**src/rtl/axi_slv_wr_responder_pkg.sv**
```systemverilog
// Shared types for the AXI write-side slave responder: response codes and queue entries.
package axi_slv_pkg;

  localparam int ID_W  = 4;
  localparam int LEN_W = 8;

  typedef enum logic [1:0] {
    OKAY   = 2'b00,
    SLVERR = 2'b10
  } resp_t;

  typedef struct packed {
    logic [ID_W-1:0]  id;
    logic [LEN_W-1:0] len;
  } aw_entry_t;

  typedef struct packed {
    logic [ID_W-1:0] id;
    resp_t           resp;
  } b_entry_t;

endpackage

```
**src/rtl/axi_slv_wr_responder_if.sv**
```systemverilog
// AW/W/B channel bundle plus status outputs of the write responder.
interface axi_slv_wr_responder_if #(
  parameter int AXI_ADDR_W = 32,
  parameter int AXI_ID_W   = 4,
  parameter int AXI_DATA_W = 32
);
  logic                    in_awvalid;
  logic                    out_awready;
  logic [AXI_ID_W-1:0]     in_awid;
  logic [AXI_ADDR_W-1:0]   in_awaddr;
  logic [7:0]              in_awlen;
  logic                    in_wvalid;
  logic                    out_wready;
  logic [AXI_ID_W-1:0]     in_wid;
  logic [AXI_DATA_W-1:0]   in_wdata;
  logic [AXI_DATA_W/8-1:0] in_wstrb;
  logic                    in_wlast;
  logic                    out_bvalid;
  logic                    in_bready;
  logic [AXI_ID_W-1:0]     out_bid;
  logic [1:0]              out_bresp;
  logic                    out_proto_err;
  logic [15:0]             out_wr_burst_cnt;

  modport slv (
    input  in_awvalid, in_awid, in_awaddr, in_awlen,
    input  in_wvalid, in_wid, in_wdata, in_wstrb, in_wlast, in_bready,
    output out_awready, out_wready, out_bvalid, out_bid, out_bresp,
    output out_proto_err, out_wr_burst_cnt
  );

  modport mst (
    output in_awvalid, in_awid, in_awaddr, in_awlen,
    output in_wvalid, in_wid, in_wdata, in_wstrb, in_wlast, in_bready,
    input  out_awready, out_wready, out_bvalid, out_bid, out_bresp,
    input  out_proto_err, out_wr_burst_cnt
  );
endinterface

```
**src/rtl/axi_sync_fifo.sv**
```systemverilog
// Generic synchronous FIFO (power-of-2 depth) with same-cycle push/pop, also when full.
module axi_sync_fifo #(
  parameter type T     = logic [7:0],
  parameter int  DEPTH = 4
) (
  input  logic clk,
  input  logic rst_n,
  input  logic i_push,
  input  T     i_data,
  input  logic i_pop,
  output T     o_data,
  output logic o_full,
  output logic o_empty
);
  localparam int PW = $clog2(DEPTH);

  T              r_mem [DEPTH];
  logic [PW-1:0] r_wr_ptr, r_rd_ptr;
  logic [PW:0]   r_cnt;
  logic          w_push, w_pop;

  assign o_full  = (r_cnt == (PW+1)'(DEPTH));
  assign o_empty = (r_cnt == '0);
  assign w_pop   = i_pop && !o_empty;
  // a pop frees the slot the push lands in, so a full queue may still accept
  assign w_push  = i_push && (!o_full || w_pop);
  assign o_data  = r_mem[r_rd_ptr];

  always_ff @(posedge clk) begin
    if (!rst_n) begin
      r_wr_ptr <= '0;
      r_rd_ptr <= '0;
      r_cnt    <= '0;
    end else begin
      if (w_push) begin
        r_mem[r_wr_ptr] <= i_data;
        r_wr_ptr        <= r_wr_ptr + 1'b1;
      end
      if (w_pop) r_rd_ptr <= r_rd_ptr + 1'b1;
      case ({w_push, w_pop})
        2'b10:   r_cnt <= r_cnt + 1'b1;
        2'b01:   r_cnt <= r_cnt - 1'b1;
        default: ;
      endcase
    end
  end
endmodule

```
**src/rtl/axi_slv_wr_responder.sv**
```systemverilog
// AXI write slave responder: queues AW, sinks W against the head burst, returns one B per burst.
// Optional SLV_WID_CHECK_EN: WID mismatch against the head AWID turns the burst into SLVERR.
module axi_slv_wr_responder
  import axi_slv_pkg::*;
#(
  parameter int AXI_ADDR_W      = 32,
  parameter int AXI_ID_W        = 4,
  parameter int AXI_DATA_W      = 32,
  parameter int SLV_OSTDREQ_NUM = 4,
  parameter int SLV_BRESP_NUM   = 4
) (
  input logic                  aclk,
  input logic                  aresetn,
  axi_slv_wr_responder_if.slv  bus
);
  aw_entry_t   w_aw_in, w_aw_head;
  b_entry_t    w_b_in, w_b_head;
  logic        w_aw_full, w_aw_empty, w_aw_push, w_aw_pop;
  logic        w_b_full, w_b_empty, w_b_push, w_b_pop;
  logic        w_awready, w_wready, w_beat, w_len_hit, w_end, w_err, w_id_err;
  logic        r_rst_done, r_proto_err;
  logic [7:0]  r_beat_cnt;
  logic [15:0] r_burst_cnt;

  // address, data and strobes are accepted but never stored
  logic [AXI_ADDR_W-1:0]   w_unused_addr;
  logic [AXI_DATA_W-1:0]   w_unused_data;
  logic [AXI_DATA_W/8-1:0] w_unused_strb;
  assign w_unused_addr = bus.in_awaddr;
  assign w_unused_data = bus.in_wdata;
  assign w_unused_strb = bus.in_wstrb;

  assign w_awready = r_rst_done && !w_aw_full;
  assign w_wready  = !w_aw_empty && !w_b_full;
  assign w_aw_push = bus.in_awvalid && w_awready;
  assign w_beat    = bus.in_wvalid && w_wready;
  assign w_len_hit = (r_beat_cnt == w_aw_head.len);
  assign w_end     = w_beat && (bus.in_wlast || w_len_hit);
  assign w_aw_pop  = w_end;
  assign w_b_push  = w_end;
  assign w_b_pop   = !w_b_empty && bus.in_bready;
  assign w_err     = (bus.in_wlast != w_len_hit) || w_id_err;
  assign w_aw_in   = '{id: bus.in_awid, len: bus.in_awlen};
  assign w_b_in    = '{id: w_aw_head.id, resp: (w_err ? SLVERR : OKAY)};

`ifdef SLV_WID_CHECK_EN
  logic r_wid_err;
  assign w_id_err = r_wid_err || (bus.in_wid != w_aw_head.id);

  always_ff @(posedge aclk) begin
    if (!aresetn)                r_wid_err <= 1'b0;
    else if (w_end)              r_wid_err <= 1'b0;
    else if (w_beat && w_id_err) r_wid_err <= 1'b1;
  end
`else
  logic [AXI_ID_W-1:0] w_unused_wid;
  assign w_unused_wid = bus.in_wid;
  assign w_id_err     = 1'b0;
`endif

  axi_sync_fifo #(.T(aw_entry_t), .DEPTH(SLV_OSTDREQ_NUM)) u_aw_q (
    .clk(aclk), .rst_n(aresetn),
    .i_push(w_aw_push), .i_data(w_aw_in), .i_pop(w_aw_pop),
    .o_data(w_aw_head), .o_full(w_aw_full), .o_empty(w_aw_empty)
  );

  axi_sync_fifo #(.T(b_entry_t), .DEPTH(SLV_BRESP_NUM)) u_b_q (
    .clk(aclk), .rst_n(aresetn),
    .i_push(w_b_push), .i_data(w_b_in), .i_pop(w_b_pop),
    .o_data(w_b_head), .o_full(w_b_full), .o_empty(w_b_empty)
  );

  always_ff @(posedge aclk) begin
    if (!aresetn) begin
      r_rst_done  <= 1'b0;
      r_beat_cnt  <= '0;
      r_proto_err <= 1'b0;
      r_burst_cnt <= '0;
    end else begin
      r_rst_done <= 1'b1;
      if (w_end) begin
        r_beat_cnt  <= '0;
        r_burst_cnt <= r_burst_cnt + 16'd1;
        if (w_err) r_proto_err <= 1'b1;
      end else if (w_beat) begin
        r_beat_cnt <= r_beat_cnt + 8'd1;
      end
    end
  end

  // B fields are forced to zero while nothing is queued so reset shows clean outputs
  assign bus.out_awready      = w_awready;
  assign bus.out_wready       = w_wready;
  assign bus.out_bvalid       = !w_b_empty;
  assign bus.out_bid          = w_b_empty ? '0 : w_b_head.id;
  assign bus.out_bresp        = w_b_empty ? 2'b00 : w_b_head.resp;
  assign bus.out_proto_err    = r_proto_err;
  assign bus.out_wr_burst_cnt = r_burst_cnt;
endmodule

```
**src/flat_wrapper.sv**
```systemverilog
// flat-port wrapper written by rule: the top's interface ports become plain ports
module axi_slv_wr_responder_flat import axi_slv_pkg::*;
#(
  parameter int AXI_ADDR_W      = 32,
  parameter int AXI_ID_W        = 4,
  parameter int AXI_DATA_W      = 32,
  parameter int SLV_OSTDREQ_NUM = 4,
  parameter int SLV_BRESP_NUM   = 4
)
  (aclk, aresetn, bus_in_awvalid, bus_in_awid, bus_in_awaddr, bus_in_awlen, bus_in_wvalid, bus_in_wid, bus_in_wdata, bus_in_wstrb, bus_in_wlast, bus_in_bready, bus_out_awready, bus_out_wready, bus_out_bvalid, bus_out_bid, bus_out_bresp, bus_out_proto_err, bus_out_wr_burst_cnt);
  axi_slv_wr_responder_if #(.AXI_ADDR_W(AXI_ADDR_W), .AXI_ID_W(AXI_ID_W), .AXI_DATA_W(AXI_DATA_W)) bus_i ();
  input logic aclk;
  input logic aresetn;
  input wire logic [$bits(bus_i.in_awvalid)-1:0] bus_in_awvalid;
  input wire logic [$bits(bus_i.in_awid)-1:0] bus_in_awid;
  input wire logic [$bits(bus_i.in_awaddr)-1:0] bus_in_awaddr;
  input wire logic [$bits(bus_i.in_awlen)-1:0] bus_in_awlen;
  input wire logic [$bits(bus_i.in_wvalid)-1:0] bus_in_wvalid;
  input wire logic [$bits(bus_i.in_wid)-1:0] bus_in_wid;
  input wire logic [$bits(bus_i.in_wdata)-1:0] bus_in_wdata;
  input wire logic [$bits(bus_i.in_wstrb)-1:0] bus_in_wstrb;
  input wire logic [$bits(bus_i.in_wlast)-1:0] bus_in_wlast;
  input wire logic [$bits(bus_i.in_bready)-1:0] bus_in_bready;
  output wire logic [$bits(bus_i.out_awready)-1:0] bus_out_awready;
  output wire logic [$bits(bus_i.out_wready)-1:0] bus_out_wready;
  output wire logic [$bits(bus_i.out_bvalid)-1:0] bus_out_bvalid;
  output wire logic [$bits(bus_i.out_bid)-1:0] bus_out_bid;
  output wire logic [$bits(bus_i.out_bresp)-1:0] bus_out_bresp;
  output wire logic [$bits(bus_i.out_proto_err)-1:0] bus_out_proto_err;
  output wire logic [$bits(bus_i.out_wr_burst_cnt)-1:0] bus_out_wr_burst_cnt;
  assign bus_i.in_awvalid = bus_in_awvalid;
  assign bus_i.in_awid = bus_in_awid;
  assign bus_i.in_awaddr = bus_in_awaddr;
  assign bus_i.in_awlen = bus_in_awlen;
  assign bus_i.in_wvalid = bus_in_wvalid;
  assign bus_i.in_wid = bus_in_wid;
  assign bus_i.in_wdata = bus_in_wdata;
  assign bus_i.in_wstrb = bus_in_wstrb;
  assign bus_i.in_wlast = bus_in_wlast;
  assign bus_i.in_bready = bus_in_bready;
  assign bus_out_awready = bus_i.out_awready;
  assign bus_out_wready = bus_i.out_wready;
  assign bus_out_bvalid = bus_i.out_bvalid;
  assign bus_out_bid = bus_i.out_bid;
  assign bus_out_bresp = bus_i.out_bresp;
  assign bus_out_proto_err = bus_i.out_proto_err;
  assign bus_out_wr_burst_cnt = bus_i.out_wr_burst_cnt;
  axi_slv_wr_responder #(.AXI_ADDR_W(AXI_ADDR_W), .AXI_ID_W(AXI_ID_W), .AXI_DATA_W(AXI_DATA_W), .SLV_OSTDREQ_NUM(SLV_OSTDREQ_NUM), .SLV_BRESP_NUM(SLV_BRESP_NUM)) u_core (.aclk(aclk), .aresetn(aresetn), .bus(bus_i));
endmodule
```
**config.mk**
```make
export PLATFORM = ihp-sg13g2
export DESIGN_NAME = axi_slv_wr_responder_flat
export DESIGN_NICKNAME = d
export VERILOG_FILES = /design/src/rtl/axi_slv_wr_responder_pkg.sv /design/src/rtl/axi_slv_wr_responder_if.sv /design/src/rtl/axi_sync_fifo.sv /design/src/rtl/axi_slv_wr_responder.sv /design/src/flat_wrapper.sv
export SDC_FILE = /design/constraint.sdc
export NUM_CORES = 1
export LEC_CHECK = 0
export ABC_AREA = 1
export BUFFER_PORTS_ARGS = -buffer_cell sg13g2_buf_4
export CAP_MARGIN = 5
export CORE_MARGIN = 20
export CORE_UTILIZATION = 35
export CTS_CLUSTER_SIZE = 4
export DETAILED_ROUTE_END_ITERATION = 16
export PLACE_DENSITY = 0.64
export SETUP_SLACK_MARGIN = 0.15
export SLEW_MARGIN = 15
export SYNTH_ARGS = -nofsm -noshare
export SYNTH_HDL_FRONTEND = slang
export SYNTH_HIERARCHICAL = 1
export SYNTH_SLANG_ARGS = --single-unit
export TNS_END_PERCENT = 20
```
**constraint.sdc**
```tcl
create_clock -name aclk -period 5.05 [get_ports aclk]
set_input_delay 1.01 -clock aclk [delete_from_list [all_inputs] [get_ports aclk]]
set_output_delay 1.01 -clock aclk [all_outputs]
set_load 0.03 [all_outputs]
```
**After elaboration in Yosys (flattened, before gate mapping)**

Memory sizes are Yosys's and may differ from the RTL's. A register that Yosys moved wholly into a read port is not among the register bits.
Cells that the tools add are included.

- Flip-flop bits (word level): 40
- Memories: 2
- Bits of input ports: 90
- Word-level logic and storage cells: 70
- RAM bits: 72
- Output and inout bits: 26

- Bitwise logic cells: 1
- Eq/ne operators: 8
- Mux-type cells: 16
- Reductions and logical operators: 23
- Add/sub/neg operators: 10

Memory list:

| memory | depth | bits a word | rd ports | clocked after memory_dff | write ports | line | text |
|---|---|---|---|---|---|---|---|
| u_core.u_aw_q.r_mem | 4 | 12 | 1 | 1 | 1 | axi_sync_fifo.sv:17 | `T r_mem [DEPTH];` |
| u_core.u_b_q.r_mem | 4 | 6 | 1 | 1 | 1 | axi_sync_fifo.sv:17 |  |

Operator list:

| operator | number |
|---|---|
| $add A16 B1 Y16 const B | 1 |
| $mux W2 | 6 |
| $pmux W3 S2 | 2 |
| $logic_and A1 B1 Y1 | 10 |
| $add A2 B1 Y2 const B | 4 |
| $add A8 B1 Y8 const B | 1 |
| $eq A8 B8 Y1 | 1 |
| $mux W1 | 7 |
| $add A3 B1 Y3 const B | 2 |
| $eq A3 B3 Y1 const B | 2 |
| $logic_not A3 Y1 | 2 |
| $sub A3 B1 Y3 const B | 2 |
| $eq A2 B1 Y1 const B | 2 |
| $eq A2 B2 Y1 const B | 2 |
| $logic_not A1 Y1 | 4 |
| $mux W4 | 1 |
| $reduce_bool A2 Y1 | 2 |
| $logic_or A1 B1 Y1 | 3 |
| $reduce_and A2 Y1 | 1 |
| $reduce_or A2 Y1 | 1 |
| $ne A1 B1 Y1 | 1 |
| $not A1 Y1 | 1 |

**Longest topological paths before layout**

Gate-level depths: netlist of the first run.

- Depth in word-level cells: 11
- Gate-level depth with buffers: 21
- Depth with buffers taken out: 18

**Cells and area by module**

Netlist of the first run, hierarchy kept.

Modules (own cells, without submodules):

| module | cells an instance | instances | sequential area each (um^2) | area each (um^2) |
|---|---|---|---|---|
| axi_sync_fifo (u_core.u_aw_q) | 299 | 1 | 2792.4 | 5038.1 |
| axi_sync_fifo (u_core.u_b_q) | 179 | 1 | 1616.6 | 2857.5 |
| axi_slv_wr_responder | 164 | 1 | 1273.7 | 2482.1 |

**Least setup slack after synthesis of the first run**

OpenSTA, ideal clock, no wires.

- Path kind: input to register
- From: input bus_in_wvalid
- To: memory u_core/u_aw_q/r_mem[0][10] (netlist bit)
- Data required time: 4.924 ns
- Setup time: 0.126 ns
- Cell stages on the path: 12
- Arrival: 2.007 ns
- Slack: 2.917 ns
- Path buffers: 2
- Cell sequence: nand2_1 -> inv_1 -> nand2_2 -> inv_1 -> inv_1 -> nand3_1 -> nand2_2 -> nor2_2 -> nand3_1 -> buf_4 -> buf_8 -> o21ai_1

- Word-level cells in the longest chain between the ends: 8

Ends and longest elaborated chain:

| element | line | text |
|---|---|---|
| from (decl) | flat_wrapper.sv:18 | `input wire logic [$bits(bus_i.in_wvalid)-1:0] bus_in_wvalid;` |
| $logic_and A1 B1 Y1 | axi_slv_wr_responder.sv:36 | `assign w_beat = bus.in_wvalid && w_wready;` |
| $logic_and A1 B1 Y1 | axi_slv_wr_responder.sv:38 | `assign w_end = w_beat && (bus.in_wlast \|\| w_len_hit);` |
| via u_core.w_aw_pop | axi_slv_wr_responder.sv:18 | `logic w_aw_full, w_aw_empty, w_aw_push, w_aw_pop;` |
| $logic_and A1 B1 Y1 | axi_sync_fifo.sv:24 | `assign w_pop = i_pop && !o_empty;` |
| $logic_or A1 B1 Y1 | axi_sync_fifo.sv:26 | `assign w_push = i_push && (!o_full \|\| w_pop);` |
| $logic_and A1 B1 Y1 | axi_sync_fifo.sv:26 |  |
| $mux W1 | axi_sync_fifo.sv:35 | `if (w_push) begin` |
| $mux W1 | axi_sync_fifo.sv:30 | `if (!rst_n) begin` |
| $mux W1 (implied by the code) | axi_sync_fifo.sv:36 | `r_mem[r_wr_ptr] <= i_data;` |
| to (decl) | axi_sync_fifo.sv:17 |  |

The timed path passes the listed nets, and every way through them passes these cells.

==> flow_summary.json, run 1 <==
{
  "outcome": "finished, violations left",
  "failed_checks": "max-fanout violations",
  "dieArea_um2": 45000,
  "place_ws_ns": 2.11,
  "yosys.area.top_type_share_pct": 54.8,
  "whs_path_depth": 2,
  "finalHoldViolCount": 0,
  "rows": 44,
  "fin_crit_sh_pct": 56.9,
  "floorplan.initialDensity_pct": 36.3,
  "period_minus_slack_ns": 2.87,
  "yosysTopAreaCell": "dfrbpq_1",
  "path_buf_inv": 8,
  "drc_errors": 0,
  "clock-sinks": 116,
  "hold_path_end": "u_core/u_aw_q/r_mem[2][1]$_DFFE_PP_",
  "synthCells": 642,
  "worstPathCellList": "inv_1, buf_1, buf_1, nand2_1, a22oi_1, xnor2_1, nand2_1, nor2_1, nand2_1, nand2_1, nand2_2, inv_1, inv_1, nand3_1, nand2_2, nor2_2, nand3_1, buf_1, buf_1, buf_1, o21ai_1",
  "hold_start": "u_core/u_aw_q/r_mem[2][1]$_DFFE_PP_",
  "reg2reg_slack_ns": 2.18,
  "final-seq-area_um2": 5680,
  "post-synth-top-count-cell": "nand2_1",
  "core_um2": 28600,
  "startpoint_type": "flip-flop",
  "grt_max_degree": 17,
  "n_tap_cell": 0,
  "path_common_cell": "buf_1",
  "grt_usage_pct": 5.32,
  "final_area_um2": 13200,
  "arrival_ns": 3.10,
  "tns_ns": 0,
  "worstPathMaxFanout": 8,
  "clk_pin_slew_ns": 0.02,
  "drt_wl_total_mm": 16.9,
  "drive_above_1_share_pct": 16.9,
  "clkLatencyLatePin_ns": 0.37,
  "drt_pass1_iterations": 4,
  "tightest_slew_ns": 0.338,
  "drt_iter0_drc": 161,
  "fin_ws_ns": 2.18,
  "cts_htree_levels": 5,
  "grt_pass1_vias": 4671,
  "hpwl_mm": 12.5,
  "ir_worst_vdd_v": 0.00190,
  "syn_to_final_growth_pct": 27.2,
  "multi_input_area_um2": 3910,
  "cts-root-buf": "buf_8",
  "synth_common_cells": "nand2_1 (120), dfrbpq_1 (116), o21ai_1 (74), inv_1 (60), a21oi_1 (48)",
  "yosysSeqAreaShare_pct": 54.8,
  "yosys_warnings": 6,
  "grt_first_pass_wirelength_mm": 28.0,
  "ff2ff_path_depth": 21,
  "cp-end-kind": "flip-flop",
  "synthTopCellsByArea": "dfrbpq_1 (55%), nand2_1 (8.4%), o21ai_1 (6.5%), a21oi_1 (4.2%), nand2_2 (4.0%)",
  "max_clock_freq_mhz": 348,
  "final.fill_count": 1705,
  "slew_headroom_pct": 86.5,
  "ys_types": 27,
  "cts_hold_buf": 0,
  "hold_path_class": "reg -> reg",
  "timing.rr.end": "u_core/u_aw_q/r_mem[2][6]$_DFFE_PP_",
  "antenna_found_initial": 0,
  "crit_family": "buffers and inverters",
  "ant_nets": 0,
  "die_y_um": 212,
  "layout.nets": 946,
  "drv_cap": 0,
  "leakage_uw": 1.04,
  "syn-cell-area_um2": 10400,
  "cts_inserted_buffers": 49,
  "io_pins": 116,
  "rsz0062_at_grt": "false",
  "cp_slowest_cell": "nand3_1",
  "cts_tree": "done",
  "vias_per_cell": 5.20,
  "die_w_um": 212,
  "cpPeakStageDelay_ns": 0.30,
  "final_max_slew_viol_count": 0,
  "diodes": 0,
  "clockBufferDepth": 3,
  "crit_type": "reg -> reg",
  "avgSynthCellArea_um2": 16.2,
  "drv_fanout": 1,
  "pwr_density_cell_nw_per_um2": 220,
  "skew_ns": 0.00697,
  "cp.required_ns": 5.28,
  "cts_resized": 0,
  "final-setup-viol-count": 0,
  "gp_congestion": 0.477,
  "synth_seq_cells": 116,
  "cts_setup_buffers": 0,
  "portBuffers": 43,
  "overflow": 0,
  "dr_total_vias": 4500,
  "wl_per_cell_um": 19.6,
  "placed_area_um2": 11600,
  "synthFlopType": "dfrbpq_1"
}
-- metal layers --
metal,track usage (%),vias to the layer above,wire length [um]
Metal1,-,2519,-
Metal2,13.4,1950,9640
Metal3,8.46,31,7230
Metal4,0,0,77
Metal5,0,-,0
-- worst max-delay path by stage --
stage / depth (start not counted) / to / from / slack (ns)
2_1_floorplan: 12 / u_core/u_aw_q/r_mem[0][10]$_DFFE_PP_ / bus_in_wvalid / 2.92
3_3_place_gp: 21 / u_core/u_aw_q/r_mem[2][6]$_DFFE_PP_ / flip-flop / 2.09
3_5_place_dp: 21 / u_core/u_aw_q/r_mem[2][6]$_DFFE_PP_ / flip-flop / 2.11
4_1_cts: 21 / u_core/u_aw_q/r_mem[2][6]$_DFFE_PP_ / flip-flop / 2.06
5_1_grt: 21 / u_core/u_aw_q/r_mem[2][7]$_DFFE_PP_ / flip-flop / 1.78
6_report: 21 / u_core/u_aw_q/r_mem[2][6]$_DFFE_PP_ / flip-flop / 2.18
-- where the power goes --
part	internal (uW)	switching, uW	total, uW
Combinational	81.9	100	182
Clock	944	366	1310
Sequential	1370	35.2	1410
Total	2400	502	2900
-- through the flow --
| step | cells | total power, uW | hold WS (ns) | util [%] |
|---|---|---|---|---|
| floorplan | 755 | 1550 | 0.267 | - |
| global placement | 805 | 1600 | 0.278 | 40.7 |
| detailed placement | 805 | 1600 | 0.281 | 40.7 |
| CTS | 866 | 2920 | 0.288 | 46.2 |
| global route | 866 | 3000 | 0.296 | 46.2 |
| finish | 866 | 2900 | 0.284 | 46.2 |
-- cell type report --
type,instances,area share [%]
sequential,116,43.0
multi-input combinational,435,29.6
clock buffer,49,11.4
timing repair buffer,75,6.49
tie,117,6.43
inverter,62,2.58
clock inverter,12,0.495
-- layout by cell type, fill, tap and decap left out, types with 32 or more instances in the layout --
master	synthesis	final
buf_4	8	43
tiehi	3	116
inv_1	60	72
nand2_2	38	38
nand2_1	120	120
buf_8	4	33
dfrbpq_1	116	116
buf_1	10	32
nor2_1	32	32
a21oi_1	48	48
o21ai_1	74	74
-- state kept, by name, summed over array words and instances (netlist names), named ones only --
| name | cells |
|---|---|
| u_core/r_beat_cnt | 8 |
| u_core/u_b_q/r_wr_ptr | 2 |
| u_core/u_aw_q/r_rd_ptr | 2 |
| u_core/r_rst_done | 1 |
| u_core/bus.out_wr_burst_cnt | 16 |
| u_core/u_b_q/r_cnt | 3 |
| u_core/u_aw_q/r_cnt | 3 |
| u_core/u_b_q/r_mem | 24 |
| u_core/u_aw_q/r_mem | 48 |
| u_core/u_aw_q/r_wr_ptr | 2 |
| u_core/bus.out_proto_err | 1 |
| u_core/u_b_q/r_rd_ptr | 2 |
-- cells by family after synthesis --
group                  Yosys count  share of synthesized area (%)
AND/OR/NAND/NOR                281                           23.1
buffers and inverters           87                           7.33
flip-flops                     116                           54.8
XOR/XNOR                        13                           1.82
AO/OA/AOI/OAI                  140                           12.5
multiplexers                     1                          0.175
other                            4                          0.280
-- worst register-to-register path: cells and delay by family (launching register included) --
family	cells	stage delay, ns
AOI/OAI and AO/OA	2	0.25
xor gates and xnor gates	1	0.12
buffers and inverters	8	1.17
DFF	1	0.23
and+or+nand+nor	10	0.96
No activity file was read; power rests on OpenSTA's default activity.
==> run 2, diff against run 1 <==
==> constraint.sdc (replaced) <==
create_clock -name aclk -period 2.9 [get_ports aclk]
set_input_delay 0.58 -clock aclk [delete_from_list [all_inputs] [get_ports aclk]]
set_output_delay 0.58 -clock aclk [all_outputs]
set_load 0.03 [all_outputs]
==> run 2 against run 1 <==
Effect of this change: the run still ends with max-fanout violations unresolved; critical path depth is 3 lower; sequential share of layout area decreased by 0.24 points; power grew 74%; clock skew is 0.0016 ns lower; largest power group unchanged.
==> flow_summary.json, run 2 (synthesis results as in run 1) <==
{
  "cts_inserted_buffers": 49,
  "drive_above_1_share_pct": 17.8,
  "hpwl_mm": 12.6,
  "layout.nets": 951,
  "final_common_cell": "nand2_1",
  "clkLatencyLatePin_ns": 0.36,
  "whs_path_depth": 2,
  "fin_crit_sh_pct": 84.3,
  "hold_path_class": "reg -> reg",
  "skew_ns": 0.00541,
  "rows": 44,
  "reg2reg_slack_ns": 0.45,
  "wl_per_cell_um": 19.7,
  "worstPathMaxFanout": 8,
  "layout_common_cells": "nand2_1 (120), dfrbpq_1 (116), tiehi (116)",
  "core_um2": 28600,
  "grt_first_pass_wirelength_mm": 27.3,
  "cp.required_ns": 3.13,
  "leakage_uw": 1.03,
  "antenna_found_initial": 0,
  "grt_usage_pct": 5.22,
  "tightest_slew_ns": 0.312,
  "gp_congestion": 0.475,
  "crit_type": "reg -> reg",
  "drt_iter0_drc": 175,
  "fin_ws_ns": 0.455,
  "final_max_slew_viol_count": 0,
  "drt_pass1_iterations": 4,
  "rsz0062_at_grt": "true",
  "startpoint_type": "flip-flop",
  "drt_wl_total_mm": 17.1,
  "floorplan.initialDensity_pct": 36.3,
  "ant_nets": 0,
  "grt_max_degree": 17,
  "drc_errors": 0,
  "hold_path_end": "u_core/u_b_q/r_mem[3][0]$_DFFE_PP_",
  "max_clock_freq_mhz": 409,
  "overflow": 0,
  "largest_reg_flops": 48,
  "pwr_density_cell_nw_per_um2": 380,
  "final.fill_count": 1725,
  "cts-root-buf": "buf_8",
  "clock-sinks": 116,
  "cts_tree": "done",
  "failed_checks": "max-fanout violations",
  "cp-end-kind": "flip-flop",
  "grt_pass1_vias": 4538,
  "top_register": "u_core/u_aw_q/r_mem",
  "outcome": "finished, violations left",
  "die_w_um": 212,
  "drv_fanout": 1,
  "finalHoldViolCount": 0,
  "drv_cap": 0,
  "ff2ff_path_depth": 18,
  "final-setup-viol-count": 0,
  "arrival_ns": 2.67,
  "diodes": 0,
  "ir_worst_vdd_v": 0.00390,
  "hold_start": "u_core/u_b_q/r_mem[3][0]$_DFFE_PP_",
  "placed_area_um2": 11700,
  "io_pins": 116,
  "slew_headroom_pct": 87.6,
  "place_ws_ns": 0.365,
  "final-seq-area_um2": 5680,
  "syn_to_final_growth_pct": 28.0,
  "tns_ns": 0,
  "period_minus_slack_ns": 2.45,
  "clk_pin_slew_ns": 0.02,
  "n_tap_cell": 0,
  "portBuffers": 43,
  "vias_per_cell": 5.15,
  "clockBufferDepth": 3,
  "dr_total_vias": 4482,
  "dieArea_um2": 45000,
  "multi_input_area_um2": 3910,
  "final_area_um2": 13300,
  "timing.rr.end": "u_core/u_aw_q/r_mem[0][7]$_DFFE_PP_",
  "cts_htree_levels": 5,
  "die_y_um": 212
}
==> run 2: cell types whose count changed in the layout (fill, tap and decap cells not counted) <==
cell   delta
buf_2     +5
buf_1     -4
buf_4     +4
==> run 2: critical path, cell delays in order, from the launching register on <==
cell	delay [ns]
dfrbpq_1	0.25
inv_1	0.18
buf_1	0.19
nand2_1	0.08
a22oi_1	0.13
xnor2_1	0.11
nand2_1	0.06
nor2_1	0.08
nand2_1	0.11
nand2_1	0.08
nand2_2	0.05
inv_1	0.11
inv_1	0.05
nand3_1	0.07
nand2_2	0.09
nor2_2	0.08
nand3_1	0.28
buf_4	0.19
o21ai_1	0.09
==> run 2: worst max-delay path by stage <==
stage                     startpoint                                   end  slack [ns]  cells past startpoint
after floorplan            flip-flop  u_core/u_aw_q/r_mem[0][10]$_DFFE_PP_        0.91                     20
after global placement     flip-flop  u_core/u_aw_q/r_mem[1][10]$_DFFE_PP_        0.36                     18
after detailed placement   flip-flop  u_core/u_aw_q/r_mem[2][11]$_DFFE_PP_        0.36                     18
after CTS                  flip-flop   u_core/u_aw_q/r_mem[1][7]$_DFFE_PP_        0.35                     18
after global routing       flip-flop   u_core/u_aw_q/r_mem[0][8]$_DFFE_PP_        0.12                     18
final                      flip-flop   u_core/u_aw_q/r_mem[0][7]$_DFFE_PP_        0.45                     18
==> run 2: timing repair <==
item,in CTS,in global routing
gates resized for setup,0,0
hold buffers,0,0
setup endpoints to repair,0,27
setup buffers,0,4
==> run 2: final cells by class <==
cell class	instances	share of cell area (%)
Tie cell	117	6.39
Sequential cell	116	42.8
Clock inverter	12	0.492
Multi-Input combinational cell	435	29.4
Clock buffer	49	11.3
Inverter	62	2.57
Timing Repair Buffer	80	7.01
==> run 2: through the flow <==
step / hold slack [ns] / instances / total power, uW / utilization (%)
floorplan: 0.267 / 755 / 2690 / -
global placement: 0.279 / 806 / 2780 / 40.8
detailed placement: 0.281 / 806 / 2790 / 40.8
CTS: 0.289 / 867 / 5080 / 46.3
global route: 0.297 / 871 / 5210 / 46.5
finish: 0.286 / 871 / 5040 / 46.5
==> run 2: power breakdown <==
part           total, uW  internal (uW)  switching (uW)
clock               2270           1640             627
combinational        321            144             177
sequential          2450           2390            62.5
==> run 2: metal layers <==
metal,share of wire (%),wire (um),track usage (%),vias up
Metal5,0,0,0,-
Metal4,1.1,186,0,0
Metal3,42,7280,8.42,23
Metal2,56,9670,13.0,1927
Metal1,-,-,-,2532
==> run 3, diff against run 2 <==
==> constraint.sdc (replaced) <==
create_clock -name aclk -period 2.3 [get_ports aclk]
set_input_delay 0.46 -clock aclk [delete_from_list [all_inputs] [get_ports aclk]]
set_output_delay 0.46 -clock aclk [all_outputs]
set_load 0.03 [all_outputs]
==> run 3 against run 2 <==
Effect of this change: the flow still finishes with violations (max-fanout violations); design area increased by 1.9%; cell count rose by 1.4%; non-clock buffer count up 12; maximum frequency up 24%; die area did not move; clock skew grew 0.00086 ns; utilization up 0.90 points; combinational power up 30%.
==> flow_summary.json, run 3 (synthesis results as in run 1) <==
{
  "cp.required_ns": 2.53,
  "clkLatencyLatePin_ns": 0.36,
  "ir_worst_vdd_v": 0.0527,
  "diodes": 0,
  "floorplan.initialDensity_pct": 36.3,
  "cts_hold_buf": 0,
  "final_area_um2": 13500,
  "final_max_slew_viol_count": 0,
  "leakage_uw": 1.03,
  "layout.nets": 963,
  "dr_total_vias": 4570,
  "cts_inserted_buffers": 49,
  "drt_wl_total_mm": 17.4,
  "io_pins": 116,
  "cts_tree": "done",
  "pwr_density_cell_nw_per_um2": 472,
  "clockBufferDepth": 3,
  "cp-end-kind": "flip-flop",
  "drt_iter0_drc": 200,
  "p_switching_uw": 1110,
  "largest_reg_flops": 48,
  "whs_path_depth": 3,
  "final_common_cell": "nand2_1",
  "power_switching_share_pct": 17.4,
  "placed_area_um2": 11800,
  "core_um2": 28600,
  "antenna_found_initial": 0,
  "drv_cap": 0,
  "top_register": "u_core/u_aw_q/r_mem",
  "p_total_uw": 6380,
  "gp_congestion": 0.476,
  "p_int_uw": 5270,
  "failed_checks": "max-fanout violations",
  "hold_path_class": "in -> reg",
  "drt_pass1_iterations": 4,
  "layout_common_cells": "nand2_1 (118), tiehi (116), dfrbpq_1 (115)",
  "worstPathMaxFanout": 8,
  "grt_pass1_vias": 4672,
  "ant_nets": 0,
  "clk_pin_slew_ns": 0.02,
  "metal3_length_mm": 7.24,
  "utilization_pct": 47.4,
  "cts_htree_levels": 5,
  "arrival_ns": 2.21,
  "finalHoldViolCount": 0,
  "hold_ws_ns": 0.262,
  "outcome": "finished, violations left",
  "tns_ns": 0,
  "skew_ns": 0.00627,
  "clock-sinks": 116,
  "tightest_slew_ns": 0.271,
  "comb_power_share_pct": 6.5,
  "drc_errors": 0,
  "ff2ff_path_depth": 19,
  "hpwl_mm": 12.8,
  "dieArea_um2": 45000,
  "grt_max_degree": 17,
  "period_minus_slack_ns": 1.98,
  "cts-root-buf": "buf_8",
  "die_y_um": 212,
  "drt-metal2-wl_mm": 9.74,
  "seqPwrFrac_pct": 48.4,
  "clockPowerShare_pct": 45.0,
  "drive_above_1_share_pct": 20.0,
  "slew_headroom_pct": 89.2,
  "grt_usage_pct": 5.38,
  "rows": 44,
  "fin_crit_sh_pct": 86.0,
  "startpoint_type": "flip-flop",
  "portBuffers": 43,
  "final-setup-viol-count": 0,
  "overflow": 0,
  "syn_to_final_growth_pct": 30.4,
  "drv_fanout": 1,
  "grt_first_pass_wirelength_mm": 28.0,
  "rsz0062_at_grt": "true",
  "n_tap_cell": 0,
  "max_clock_freq_mhz": 506,
  "die_w_um": 212,
  "dr_wl_metal4_um": 359,
  "wl_per_cell_um": 19.7,
  "crit_type": "reg -> reg",
  "vias_per_cell": 5.18
}
## run 3: power by group through the flow
stage	clock (uW)	combinational, uW	sequential, uW
CTS	2910	410	3090
global route	3030	478	3110
finish	2880	417	3090
floorplan	0	307	3090
detailed placement	0	406	3110
global placement	0	398	3110
## run 3: path summary, 6_finish.rpt
path                                                           from                             endpoint  slack, ns
worst max register to register                            flip-flop   u_core/u_b_q/r_mem[3][2]$_DFFE_PP_       0.32
worst max-delay path                                      flip-flop   u_core/u_b_q/r_mem[3][2]$_DFFE_PP_       0.32
worst min register to register  u_core/u_aw_q/r_mem[0][9]$_DFFE_PP_  u_core/u_aw_q/r_mem[0][9]$_DFFE_PP_       0.29
worst min-delay path                                        aresetn   u_core/u_b_q/r_cnt[2]$_SDFFE_PN0P_       0.26
## run 3: metal layers
metal	global-route usage (%)	up-vias	share of wire, %
Metal5	0	-	0.25
Metal4	0.0197	4	2.1
Metal3	8.51	60	42
Metal2	13.6	1948	56
Metal1	-	2558	-
## run 3: final cells by class
cell class,count,area [um2]
clock inverter,12,65.3
sequential,116,5680
tie,117,849
clock buffer,49,1500
inverter,62,352
multi-input combinational,435,3930
timing repair buffer,92,1150
fill,1685,15000
## run 3: stage by stage
stage	worst slack [ns]	std cells
2_1_floorplan	0.306	755
3_3_place_gp	0.0420	813
3_5_place_dp	0.0241	813
4_1_cts	0.134	877
5_1_grt	0.132	883
6_report	0.322	883
## run 3: repair_timing
action,CTS,global route
pin swaps,2,11
setup endpoints to repair,62,77
setup buffers,3,6
endpoints found under the hold margin,0,0
gates resized for setup,4,25
## run 3: critical path, cell delays in order, from the launching register on
cell,delay [ns]
dfrbpq_2,0.20
buf_8,0.09
buf_4,0.11
a21oi_1,0.08
a22oi_1,0.13
xnor2_1,0.12
nand2_1,0.07
nor2_2,0.07
nand2_2,0.06
nand2_2,0.04
nand2_2,0.05
inv_2,0.04
buf_4,0.13
nand2_2,0.09
inv_2,0.05
nand2_2,0.06
nor2_2,0.07
nand2_2,0.14
buf_2,0.15
o21ai_1,0.08
